$ cat src/rtl/dice_pkg.sv
// dice_pkg: shared types and constants for the dice roller.
//   state_e   : roller FSM states (idle, spinning, latching a result)
//   DIE_MIN   : lowest face value
//   DIE_MAX   : highest face value
//   LFSR_TAPS : Galois feedback mask for the optional 16-bit LFSR
package dice_pkg;

   typedef enum logic [1:0] {
      StIdle,
      StRolling,
      StLatch
   } state_e;

   localparam logic [2:0]  DIE_MIN   = 3'd1;
   localparam logic [2:0]  DIE_MAX   = 3'd6;
   localparam logic [15:0] LFSR_TAPS = 16'hB400;

endpackage

$ cat src/rtl/button_debouncer.sv
// button_debouncer: two-flop synchronizer followed by a stable-level debounce counter.
// The debounced level only changes after the synchronized input has differed from it for
// DEBOUNCE_CYCLES consecutive cycles.
// Ports:
//   clk_i   : clock, rising edge
//   rst_ni  : synchronous active-low reset
//   btn_i   : raw asynchronous button level
//   level_o : debounced button level
module button_debouncer #(
   parameter int unsigned DEBOUNCE_CYCLES = 250000
) (
   input  logic clk_i,
   input  logic rst_ni,
   input  logic btn_i,
   output logic level_o
);

   localparam int unsigned CntW = $clog2(DEBOUNCE_CYCLES + 1);

   logic            sync1_q, sync2_q;
   logic            level_q, level_d;
   logic [CntW-1:0] cnt_q, cnt_d;
   logic [CntW-1:0] cnt_inc;

   always_comb begin
      level_d = level_q;
      cnt_d   = '0;
      cnt_inc = cnt_q + CntW'(1);
      if (sync2_q != level_q) begin
         if (cnt_inc == CntW'(DEBOUNCE_CYCLES)) begin
            // Level accepted: toggle and restart counting from zero.
            level_d = ~level_q;
         end else begin
            cnt_d = cnt_inc;
         end
      end
   end

   always_ff @(posedge clk_i) begin
      if (!rst_ni) begin
         sync1_q <= 1'b0;
         sync2_q <= 1'b0;
         level_q <= 1'b0;
         cnt_q   <= '0;
      end else begin
         sync1_q <= btn_i;
         sync2_q <= sync1_q;
         level_q <= level_d;
         cnt_q   <= cnt_d;
      end
   end

   assign level_o = level_q;

endmodule

$ cat src/rtl/dice_roller.sv
// dice_roller: debounced roll button drives two spinning die counters; on release the
// counters are latched into die1/die2/sum with a one-cycle roll_valid pulse.
// Optional feature macro: DICE_LFSR_EN adds a free-running 16-bit Galois LFSR whose lsb
// makes the first die advance by 1 or 2 per spinning cycle.
// Ports:
//   clock      : clock, rising edge
//   reset      : synchronous active-low reset
//   roll       : raw bouncing roll button, active-high
//   die1, die2 : latched die values 1..6 (0 until the first roll)
//   sum        : die1 + die2 (0 until the first roll)
//   roll_valid : one-cycle pulse when new values appear
//   rolling    : high while the dice spin
module dice_roller
   import dice_pkg::*;
#(
   parameter int unsigned DEBOUNCE_CYCLES = 250000,
   parameter logic [15:0] LFSR_SEED       = 16'hACE1
) (
   input  logic       clock,
   input  logic       reset,
   input  logic       roll,
   output logic [2:0] die1,
   output logic [2:0] die2,
   output logic [3:0] sum,
   output logic       roll_valid,
   output logic       rolling
);

   logic       level;
   state_e     state_q, state_d;
   logic [2:0] c1_q, c1_d, c2_q, c2_d;
   logic [2:0] die1_q, die1_d, die2_q, die2_d;
   logic [3:0] sum_q, sum_d;
   logic [1:0] step;
   logic [3:0] c1_sum, c2_sum;
   logic       c1_wrap, c2_wrap;
   logic [2:0] c1_spin, c2_spin;

   button_debouncer #(
      .DEBOUNCE_CYCLES(DEBOUNCE_CYCLES)
   ) u_debouncer (
      .clk_i  (clock),
      .rst_ni (reset),
      .btn_i  (roll),
      .level_o(level)
   );

`ifdef DICE_LFSR_EN
   localparam logic [15:0] SeedEff = (LFSR_SEED == 16'h0000) ? 16'h0001 : LFSR_SEED;

   logic [15:0] lfsr_q, lfsr_d;

   always_comb begin
      lfsr_d = {1'b0, lfsr_q[15:1]} ^ (lfsr_q[0] ? LFSR_TAPS : 16'h0000);
   end

   always_ff @(posedge clock) begin
      if (!reset) begin
         lfsr_q <= SeedEff;
      end else begin
         lfsr_q <= lfsr_d;
      end
   end

   assign step = lfsr_q[0] ? 2'd2 : 2'd1;
`else
   // Seed has no effect without the LFSR; this empty block only keeps it elaborated.
   if (LFSR_SEED == 16'h0000) begin : g_seed_unused
   end

   assign step = 2'd1;
`endif

   // Spin values: wrap past DIE_MAX back into DIE_MIN..DIE_MAX; c2 ticks on a c1 wrap.
   always_comb begin
      c1_sum  = {1'b0, c1_q} + {2'b00, step};
      c1_wrap = (c1_sum > {1'b0, DIE_MAX});
      c1_spin = c1_wrap ? 3'(c1_sum - {1'b0, DIE_MAX}) : c1_sum[2:0];
      c2_sum  = {1'b0, c2_q} + {3'b000, c1_wrap};
      c2_wrap = (c2_sum > {1'b0, DIE_MAX});
      c2_spin = c2_wrap ? DIE_MIN : c2_sum[2:0];
   end

   always_comb begin
      state_d = state_q;
      c1_d    = c1_q;
      c2_d    = c2_q;
      die1_d  = die1_q;
      die2_d  = die2_q;
      sum_d   = sum_q;
      case (state_q)
         StIdle: begin
            // Level can only be high in idle after a fresh debounced rise.
            if (level) begin
               state_d = StRolling;
            end
         end
         StRolling: begin
            c1_d = c1_spin;
            c2_d = c2_spin;
            if (!level) begin
               state_d = StLatch;
               // Load outputs now so they change in the same cycle roll_valid pulses.
               die1_d  = c1_spin;
               die2_d  = c2_spin;
               sum_d   = {1'b0, c1_spin} + {1'b0, c2_spin};
            end
         end
         StLatch: begin
            state_d = StIdle;
         end
         default: begin
            state_d = StIdle;
         end
      endcase
   end

   always_ff @(posedge clock) begin
      if (!reset) begin
         state_q <= StIdle;
         c1_q    <= DIE_MIN;
         c2_q    <= DIE_MIN;
         die1_q  <= 3'd0;
         die2_q  <= 3'd0;
         sum_q   <= 4'd0;
      end else begin
         state_q <= state_d;
         c1_q    <= c1_d;
         c2_q    <= c2_d;
         die1_q  <= die1_d;
         die2_q  <= die2_d;
         sum_q   <= sum_d;
      end
   end

   assign die1       = die1_q;
   assign die2       = die2_q;
   assign sum        = sum_q;
   assign roll_valid = (state_q == StLatch);
   assign rolling    = (state_q == StRolling);

endmodule
$ cat config.mk
export PLATFORM = asap7
export DESIGN_NAME = dice_roller
export DESIGN_NICKNAME = d
export VERILOG_FILES = /design/src/rtl/dice_pkg.sv /design/src/rtl/button_debouncer.sv /design/src/rtl/dice_roller.sv
export SDC_FILE = /design/constraint.sdc
export NUM_CORES = 1
export LEC_CHECK = 0
export BUFFER_PORTS_ARGS = -buffer_cell BUFx2_ASAP7_75t_R
export CORE_MARGIN = 1.2
export CORE_UTILIZATION = 33
export CORNER = TC
export CTS_CLUSTER_DIAMETER = 15
export DETAILED_ROUTE_END_ITERATION = 10
export PLACE_DENSITY = 0.64
export SKIP_CTS_REPAIR_TIMING = 1
export SYNTH_ARGS = -nofsm -noshare
export SYNTH_HDL_FRONTEND = slang
export SYNTH_SLANG_ARGS = --single-unit
$ cat constraint.sdc
# times in ps, capacitances in fF
create_clock -name clock -period 370 [get_ports clock]
set_input_delay 18.5 -clock clock [delete_from_list [all_inputs] [get_ports clock]]
set_output_delay 18.5 -clock clock [all_outputs]
set_load 1 [all_outputs]
==> results of run 1 <==
==> synth_stat cells, drive strengths merged <==
cell type / n / area (um^2)
OAI21: 7 / 0.816
AND5: 3 / 0.350
OR3: 9 / 0.787
BUF: 9 / 0.816
AOI21: 1 / 0.117
INV: 28 / 1.22
OA21: 3 / 0.306
AND2: 12 / 1.05
FA: 2 / 0.408
DFFHQN: 39 / 11.4
NOR2: 3 / 0.262
OR4: 5 / 0.510
OR5: 2 / 0.233
AND3: 14 / 1.40
XNOR2: 5 / 0.802
OAI22: 1 / 0.146
NOR3: 2 / 0.321
OR2: 3 / 0.262
NAND3: 1 / 0.160
NAND2: 26 / 2.27
XOR2: 4 / 0.642
MAJ: 1 / 0.131
OA211: 16 / 1.87
AOI211: 2 / 0.350
AO21: 5 / 0.437
==> final timing paths <==
path,startpoint,end,slack (ps),cells after the start
setup reg to reg,u_debouncer.cnt_q[7],u_debouncer.cnt_q[11],27,7
hold / removal,roll,u_debouncer.sync1_q,10,4
hold reg to reg,u_debouncer.sync1_q,u_debouncer.sync2_q,59,2
setup / recovery,u_debouncer.cnt_q[7],u_debouncer.cnt_q[11],27,7
==> sequential cells by signal (all words and copies together) (netlist names), 2 cells and up <==
signal / flops
die2: 3
sum: 4
u_debouncer.cnt_q: 18
die1: 3
state_q: 2
c1_q: 3
c2_q: 3
==> worst max-delay path, cell delays in order (launching register included) <==
cell	delay, ps
DFFHQNx1_ASAP7_75t_R	73
OR4x1_ASAP7_75t_R	47
OR5x1_ASAP7_75t_R	54
OR4x1_ASAP7_75t_R	41
XOR2x2_ASAP7_75t_R	32
AOI21x1_ASAP7_75t_R	28
BUFx6f_ASAP7_75t_R	30
AND3x1_ASAP7_75t_R	25
==> power breakdown <==
part           switching (W)  internal, W  leakage [nW]
Combinational     0.00000203   0.00000164          21.8
Sequential       0.000000244     0.000124          8.53
Clock              0.0000445    0.0000280         0.853
Total              0.0000467     0.000153          31.1
==> per-stage QoR <==
stage                     worst slack (ps)  hold slack (ps)  TNS (ps)
after floorplan                      -20.7             24.5      -149
after global placement                32.9             41.2         0
after detailed placement              30.9             41.3         0
after CTS                             25.5            -26.6         0
after global routing                  14.8             6.82         0
final                                 26.7             9.73         0
==> metal layers <==
metal / wire, um / share of wire, % / GRT usage [%]
M2: 174 / 44 / 8.78
M3: 191 / 48 / 7.48
M4: 18 / 4.5 / 1.14
M5: 12 / 3.0 / 1.58
M6: 0 / 0 / 0
M7: 0 / 0 / 0
==> area by class of cell <==
| cell class | count | area share [%] |
|---|---|---|
| Clock buffer | 6 | 1.81 |
| Clock inverter | 2 | 0.556 |
| Timing Repair Buffer | 32 | 8.30 |
| Tap cell | 64 | 5.93 |
| Sequential cell | 39 | 36.2 |
| Inverter | 28 | 3.89 |
| Multi-Input combinational cell | 127 | 43.3 |
==> placed cells by master, fill, tap and decap left out, types with 2 or more instances in the layout <==
cell type / count
DFFHQNx1_ASAP7_75t_R: 39
INVx1_ASAP7_75t_R: 28
NAND2x1_ASAP7_75t_R: 26
BUFx2_ASAP7_75t_R: 22
OA211x2_ASAP7_75t_R: 16
BUFx3_ASAP7_75t_R: 14
AND2x2_ASAP7_75t_R: 12
OR3x1_ASAP7_75t_R: 9
AND3x1_ASAP7_75t_R: 9
OAI21x1_ASAP7_75t_R: 7
AO21x1_ASAP7_75t_R: 5
OR4x1_ASAP7_75t_R: 5
XNOR2x2_ASAP7_75t_R: 5
XOR2x2_ASAP7_75t_R: 4
AND3x2_ASAP7_75t_R: 4
OR2x2_ASAP7_75t_R: 3
OA21x2_ASAP7_75t_R: 3
NOR2x1_ASAP7_75t_R: 3
AND5x1_ASAP7_75t_R: 3
OR5x1_ASAP7_75t_R: 2
NOR3x1_ASAP7_75t_R: 2
AOI211x1_ASAP7_75t_R: 2
FAx1_ASAP7_75t_R: 2
==> cells by family (layout without fill, tap and decap cells) <==
| family | count (synthesis) | count (layout) |
|---|---|---|
| XOR/XNOR | 9 | 9 |
| AO/OA/AOI/OAI | 35 | 35 |
| flip-flops | 39 | 39 |
| buffers and inverters | 37 | 68 |
| adder cells (fa/ha/maj) | 3 | 3 |
| AND/OR/NAND/NOR | 80 | 80 |
==> qor.csv, run 1 <==
stage;metric;value;unit
pwr;leakagePower;31.1;nW
sta;final-setup-viol-count;0;
finish;syn2layout_area_growth;16.3;%
sta;number_of_failing_hold_endpoints_at_the_final_stage;0;
logic_synthesis;postSynthNetCount;208;
logic_synthesis;ys_seq_elements;39;
worst_setup_path;cp-end-kind;flop;
sta;rsz_0062_raised_after_global_routing;false;
detailed_routing;ant_nets;0;
status;outcome;finished clean;
clock_tree;clk_root_buffer_cell;BUFx2_ASAP7_75t_R;
finish;final_cell_count_no_fill;298;
logic_synthesis;ys.warnings.count;1;
die;coreArea;77.4;um^2
die;dieWidth;11.5;um
sta;fmaxAchievable;2910;MHz
worst_setup_path;timing.critical_path.from_type;flop;
die;die_height;11.5;um
global_routing;track_usage;3.89;%
clock_tree;tritoncts_num_sinks;39;
global_routing;grt_pass1_vias;1625;
run;max_cap_violations;0;
clock_tree;reg_clk_slew_reported_paths;39;ps
worst_setup_path;critical_path.max_fanout;11;
worst_setup_path;crit_required;412;ps
finish;area.sequential;11.4;um^2
logic_synthesis;dominant_combinational_cell_family_by_area_after_synthesis;simple AND/OR/NAND/NOR gates;
sta;period_minus_slack;343;ps
worst_setup_path;critical_path_arrival;385;ps
clock_tree;clock_tree.buffer_depth;2;
placed_design;detailedPlacementHpwl;295;um
logic_synthesis;yosys.cell_types.count;29;
clock_tree;numCtsBuffers;5;
sta;worst_clock_skew;5.73;ps
worst_setup_path;critPathKind;reg2reg;
placed_design;placed_cells_incl_taps;287;
sta;final_max_slew_viol_count;0;
logic_synthesis;syn-mean-instance-area;0.133;um^2
detailed_routing;wl_per_cell;1.33;um
finish;antenna_cells;0;
global_routing;grt_max_degree;23;
pwr;power.ir.vdd_worst;1650;uV
detailed_routing;avgViaCountPerCell;5.71;
finish;multi_input_comb_area;13.6;um^2
logic_synthesis;netlist_instances;203;
finish;nets;238;
logic_synthesis;synth-compound-area-share;14.9;%
die;die_outline_area;131;um^2
min_path;timing.hold.worst.class;in2reg;
die;floorplan.io_pins;15;
placed_design;port-buffer-count;14;
logic_synthesis;synth-adder-area-share;1.99;%
detailed_routing;routed_wirelength;396;um
logic_synthesis;synth.cell_area;27.0;um^2
finish;fillers;390;
finish;fin_area;31.4;um^2
detailed_routing;remaining_drc_errors;0;
die;initial_core_util;34.9;%
logic_synthesis;parity_gate_share_of_the_synthesized_area_counting_xor_and_xnor_cells;5.34;%
clock_tree;clock_tree_from_tritoncts;built;
finish;drive_above_1_share;38.0;%
finish;utilization;40.6;%
logic_synthesis;synth-seq-area-share;42.0;%
placed_design;dpl-instance-area;30.5;um^2
sta;maxSlewHeadroom;48.7;%
global_routing;grt_remaining_overflow;0;
placed_design;place_congestion;0.536;
pwr;power_per_cell_area;6370;mW/mm^2
detailed_routing;vias;1701;
sta;tightest_slew;164;ps
detailed_routing;drt_iter0_markers;43;
clock_tree;h-tree-depth;2;
clock_tree;clk_latency;54;ps
detailed_routing;first_pass_iteration_count_of_the_detailed_router;2;
global_routing;grt_pass1_wl;693;um
die;floorplan.rows;32;
logic_synthesis;synthSimpleGateAreaFrac;28.1;%
sta;timing.final.crit_share;92.8;%
pwr;totalPowerFinal;0.000200;W
Note: power is estimated with default switching activity, not from simulation.
==> run 2, diff against run 1 <==
--- a/config.mk
+++ b/config.mk
@@ -5,6 +5,7 @@
 export SDC_FILE = /design/constraint.sdc
 export NUM_CORES = 1
 export LEC_CHECK = 0
+export ABC_AREA = 1
 export BUFFER_PORTS_ARGS = -buffer_cell BUFx2_ASAP7_75t_R
 export CORE_MARGIN = 1.2
 export CORE_UTILIZATION = 33
==> qor.csv, run 2 <==
stage;metric;value;unit;change
die;coreArea;86.8;um^2;+12%
placed_design;dpl-instance-area;32.6;um^2;+6.9%
pwr;power_per_cell_area;6400;mW/mm^2;+0.54%
clock_tree;clk_root_buffer_cell;BUFx2_ASAP7_75t_R;;
worst_setup_path;max_stage_delay;75;ps;+3 ps
logic_synthesis;synth-seq-area-share;38.0;%;-4.0 points
logic_synthesis;synth.cell_area;29.9;um^2;+11%
global_routing;grt_pass1_wl;782;um;+13%
logic_synthesis;synth_area_leaders;DFFHQNx1_ASAP7_75t_R, OA21x2_ASAP7_75t_R, NOR2x1_ASAP7_75t_R;;
pwr;leakagePower;31.7;nW;+1.7%
clock_tree;tritoncts_num_sinks;39;;unchanged
sta;timing.final.crit_share;92.1;%;-0.68 points
logic_synthesis;yosys.cell_types.count;26;;-10%
worst_setup_path;critPathKind;reg2reg;;
clock_tree;clock_tree_from_tritoncts;built;;
sta;holdWs;10.2;ps;+0.439 ps
sta;maxSlewHeadroom;74.4;%;+26 points
detailed_routing;first_pass_iteration_count_of_the_detailed_router;4;;+2
worst_setup_path;cp-end-kind;flop;;
die;dieWidth;11.9;um;+4.1%
min_path;timing.hold.worst.class;in2reg;;
logic_synthesis;synth_top_flop_cell;DFFHQNx1_ASAP7_75t_R;;
die;floorplan.io_pins;15;;unchanged
finish;fin_area;34.1;um^2;+8.3%
clock_tree;h-tree-depth;2;;unchanged
finish;most-common-layout-cells;INVx1_ASAP7_75t_R, DFFHQNx1_ASAP7_75t_R, NOR2x1_ASAP7_75t_R;;
sta;worst_clock_skew;6.92;ps;+1.19 ps
finish;multi_input_comb_area;16.3;um^2;+20%
worst_setup_path;critical_path.max_fanout;8;;-3
finish;area.sequential;11.4;um^2;unchanged
logic_synthesis;synth_top_cell_area_share;38.0;%;-4.0 points
logic_synthesis;synth_commonest_cells;INVx1_ASAP7_75t_R, DFFHQNx1_ASAP7_75t_R, NOR2x1_ASAP7_75t_R;;
logic_synthesis;syn-mean-instance-area;0.129;um^2;-2.8%
worst_setup_path;path_cells;NOR2x2, NAND2x2, NOR3x2, NAND2x2, NOR2x1, OAI21x1, NOR2x2, NAND3x2, BUFx3, AND3x1;;
finish;syn2layout_area_growth;13.9;%;
finish;fillers;414;;+6.2%
detailed_routing;routed_wirelength;446;um;+13%
detailed_routing;wl_per_cell;1.38;um;+3.6%
worst_setup_path;critical_path_arrival;383;ps;-2 ps
detailed_routing;drt_iter0_markers;54;;+26%
logic_synthesis;postSynthNetCount;236;;+13%
sta;final_max_slew_viol_count;0;;unchanged
worst_setup_path;timing.critical_path.from_type;flop;;
sta;fmaxAchievable;2930;MHz;+0.74%
placed_design;place_congestion;0.501;;-6.5%
die;die_outline_area;142;um^2;+8.3%
detailed_routing;avgViaCountPerCell;5.52;;-3.3%
die;initial_core_util;34.5;%;-0.45 points
clock_tree;reg_clk_slew_reported_paths;37;ps;-2 ps
clock_tree;numCtsBuffers;5;;unchanged
finish;nets;260;;+9.2%
worst_setup_path;cp_slowest_cell;DFFHQNx1_ASAP7_75t_R;;
placed_design;detailedPlacementHpwl;341;um;+15%
sta;final.setup.tns;0;ps;unchanged
sta;number_of_failing_hold_endpoints_at_the_final_stage;0;;unchanged
sta;rsz_0062_raised_after_global_routing;false;;
global_routing;track_usage;4.24;%;+0.35 points
logic_synthesis;synth_most_common_cell;INVx1_ASAP7_75t_R;;
placed_design;port-buffer-count;14;;unchanged
pwr;power.ir.vdd_worst;2060;uV;+25%
worst_setup_path;crit_required;413;ps;about the same
logic_synthesis;most_area_hungry_cell_type_in_the_yosys_netlist;DFFHQNx1_ASAP7_75t_R;;
detailed_routing;vias;1789;;+5.2%
status;outcome;finished clean;;
sta;period_minus_slack;341;ps;-2.51 ps
logic_synthesis;netlist_instances;231;;+14%
finish;layout.cells.most_common;INVx1_ASAP7_75t_R;;
sta;final-setup-viol-count;0;;unchanged
clock_tree;clock_tree.buffer_depth;2;;unchanged
logic_synthesis;asyncSetResetFlopFracSynth;0;%;unchanged
global_routing;grt_max_degree;18;;-22%
clock_tree;clk_latency;56;ps;+2 ps
logic_synthesis;ys_seq_elements;39;;unchanged
finish;antenna_cells;0;;unchanged
detailed_routing;remaining_drc_errors;0;;unchanged
run;max_cap_violations;0;;unchanged
die;die_height;11.9;um;+4.1%
finish;drive_above_1_share;35.9;%;-2.1 points
logic_synthesis;ys.warnings.count;1;;unchanged
finish;max_flop_register;u_debouncer.cnt_q;;
detailed_routing;ant_nets;0;;unchanged
finish;largest_register_ff_count;18;;unchanged
global_routing;grt_remaining_overflow;0;;unchanged
global_routing;grt_pass1_vias;1764;;+8.6%
sta;tightest_slew;81.9;ps;-82.3 ps
die;floorplan.rows;34;;+6.3%
-- run 2: changes by cell type after synthesis, moves of 11 or more --
cell                 before  now
INVx1_ASAP7_75t_R        28   40
NAND2x1_ASAP7_75t_R      26   12
NOR2x2_ASAP7_75t_R        0   14
OA21x2_ASAP7_75t_R        3   23
OA211x2_ASAP7_75t_R      16    2
NOR2x1_ASAP7_75t_R        3   25
AO21x1_ASAP7_75t_R        5   16
-- run 2: critical path, delay by kind of cell (launching register included) --
family | cells | cell delay [ps]
buffers and inverters | 1 | 28
DFF | 1 | 75
AOI/OAI and AO/OA | 1 | 22
and+or+nand+nor | 8 | 201
-- run 2: routing by layer --
metal / vias up / GRT usage (%) / wire length, um
M1: 769 / - / -
M2: 946 / 9.82 / 193
M3: 61 / 8.06 / 209
M4: 13 / 1.93 / 32
M5: 0 / 0.862 / 10
M6: 0 / 0 / 0
M7: - / 0 / 0
-- run 2: final cells by class --
type / instances / share of cell area, %
Multi-Input combinational cell: 148 / 47.9
Tap cell: 68 / 5.82
Inverter: 40 / 5.14
Timing Repair Buffer: 21 / 5.01
Clock inverter: 2 / 0.428
Clock buffer: 6 / 2.35
Sequential cell: 39 / 33.4
-- run 2: worst paths after layout --
path / start / end / slack (ps) / cells past startpoint
worst max-delay path: u_debouncer.cnt_q[0] / u_debouncer.cnt_q[17] / 29 / 10
worst min register to register: u_debouncer.sync1_q / u_debouncer.sync2_q / 48 / 1
worst min-delay path: roll / u_debouncer.sync1_q / 10 / 4
worst max register to register: u_debouncer.cnt_q[0] / u_debouncer.cnt_q[17] / 29 / 10
-- run 2: logic make-up (layout without fill, tap and decap cells) --
group / count (synthesis) / after routing / synth area share [%]
buffers and inverters: 44 / 69 / 7.46
AND/OR/NAND/NOR: 82 / 82 / 29.4
XOR/XNOR: 9 / 9 / 4.83
flip-flops: 39 / 39 / 38.0
adder cells (fa/ha/maj): 2 / 2 / 1.37
AO/OA/AOI/OAI: 55 / 55 / 18.9
-- run 2: where the power goes --
part	leakage [nW]	switching [W]	total [W]	internal, W
clock	1.21	0.0000457	0.0000885	0.0000428
sequential	8.53	0.000000289	0.000124	0.000124
combinational	21.9	0.00000311	0.00000538	0.00000225
-- run 2: metrics by stage --
stage | std cells | setup slack (ps) | utilization, % | total power [W]
6_report | 324 | 29.2 | 39.3 | 0.000218
4_1_cts | 319 | 12.8 | 38.7 | 0.000218
3_3_place_gp | 311 | 19.2 | 37.6 | 0.000134
5_1_grt | 324 | 13.3 | 39.3 | 0.000224
2_1_floorplan | 231 | 31.9 | - | 0.000134
3_5_place_dp | 311 | 17.7 | 37.6 | 0.000134
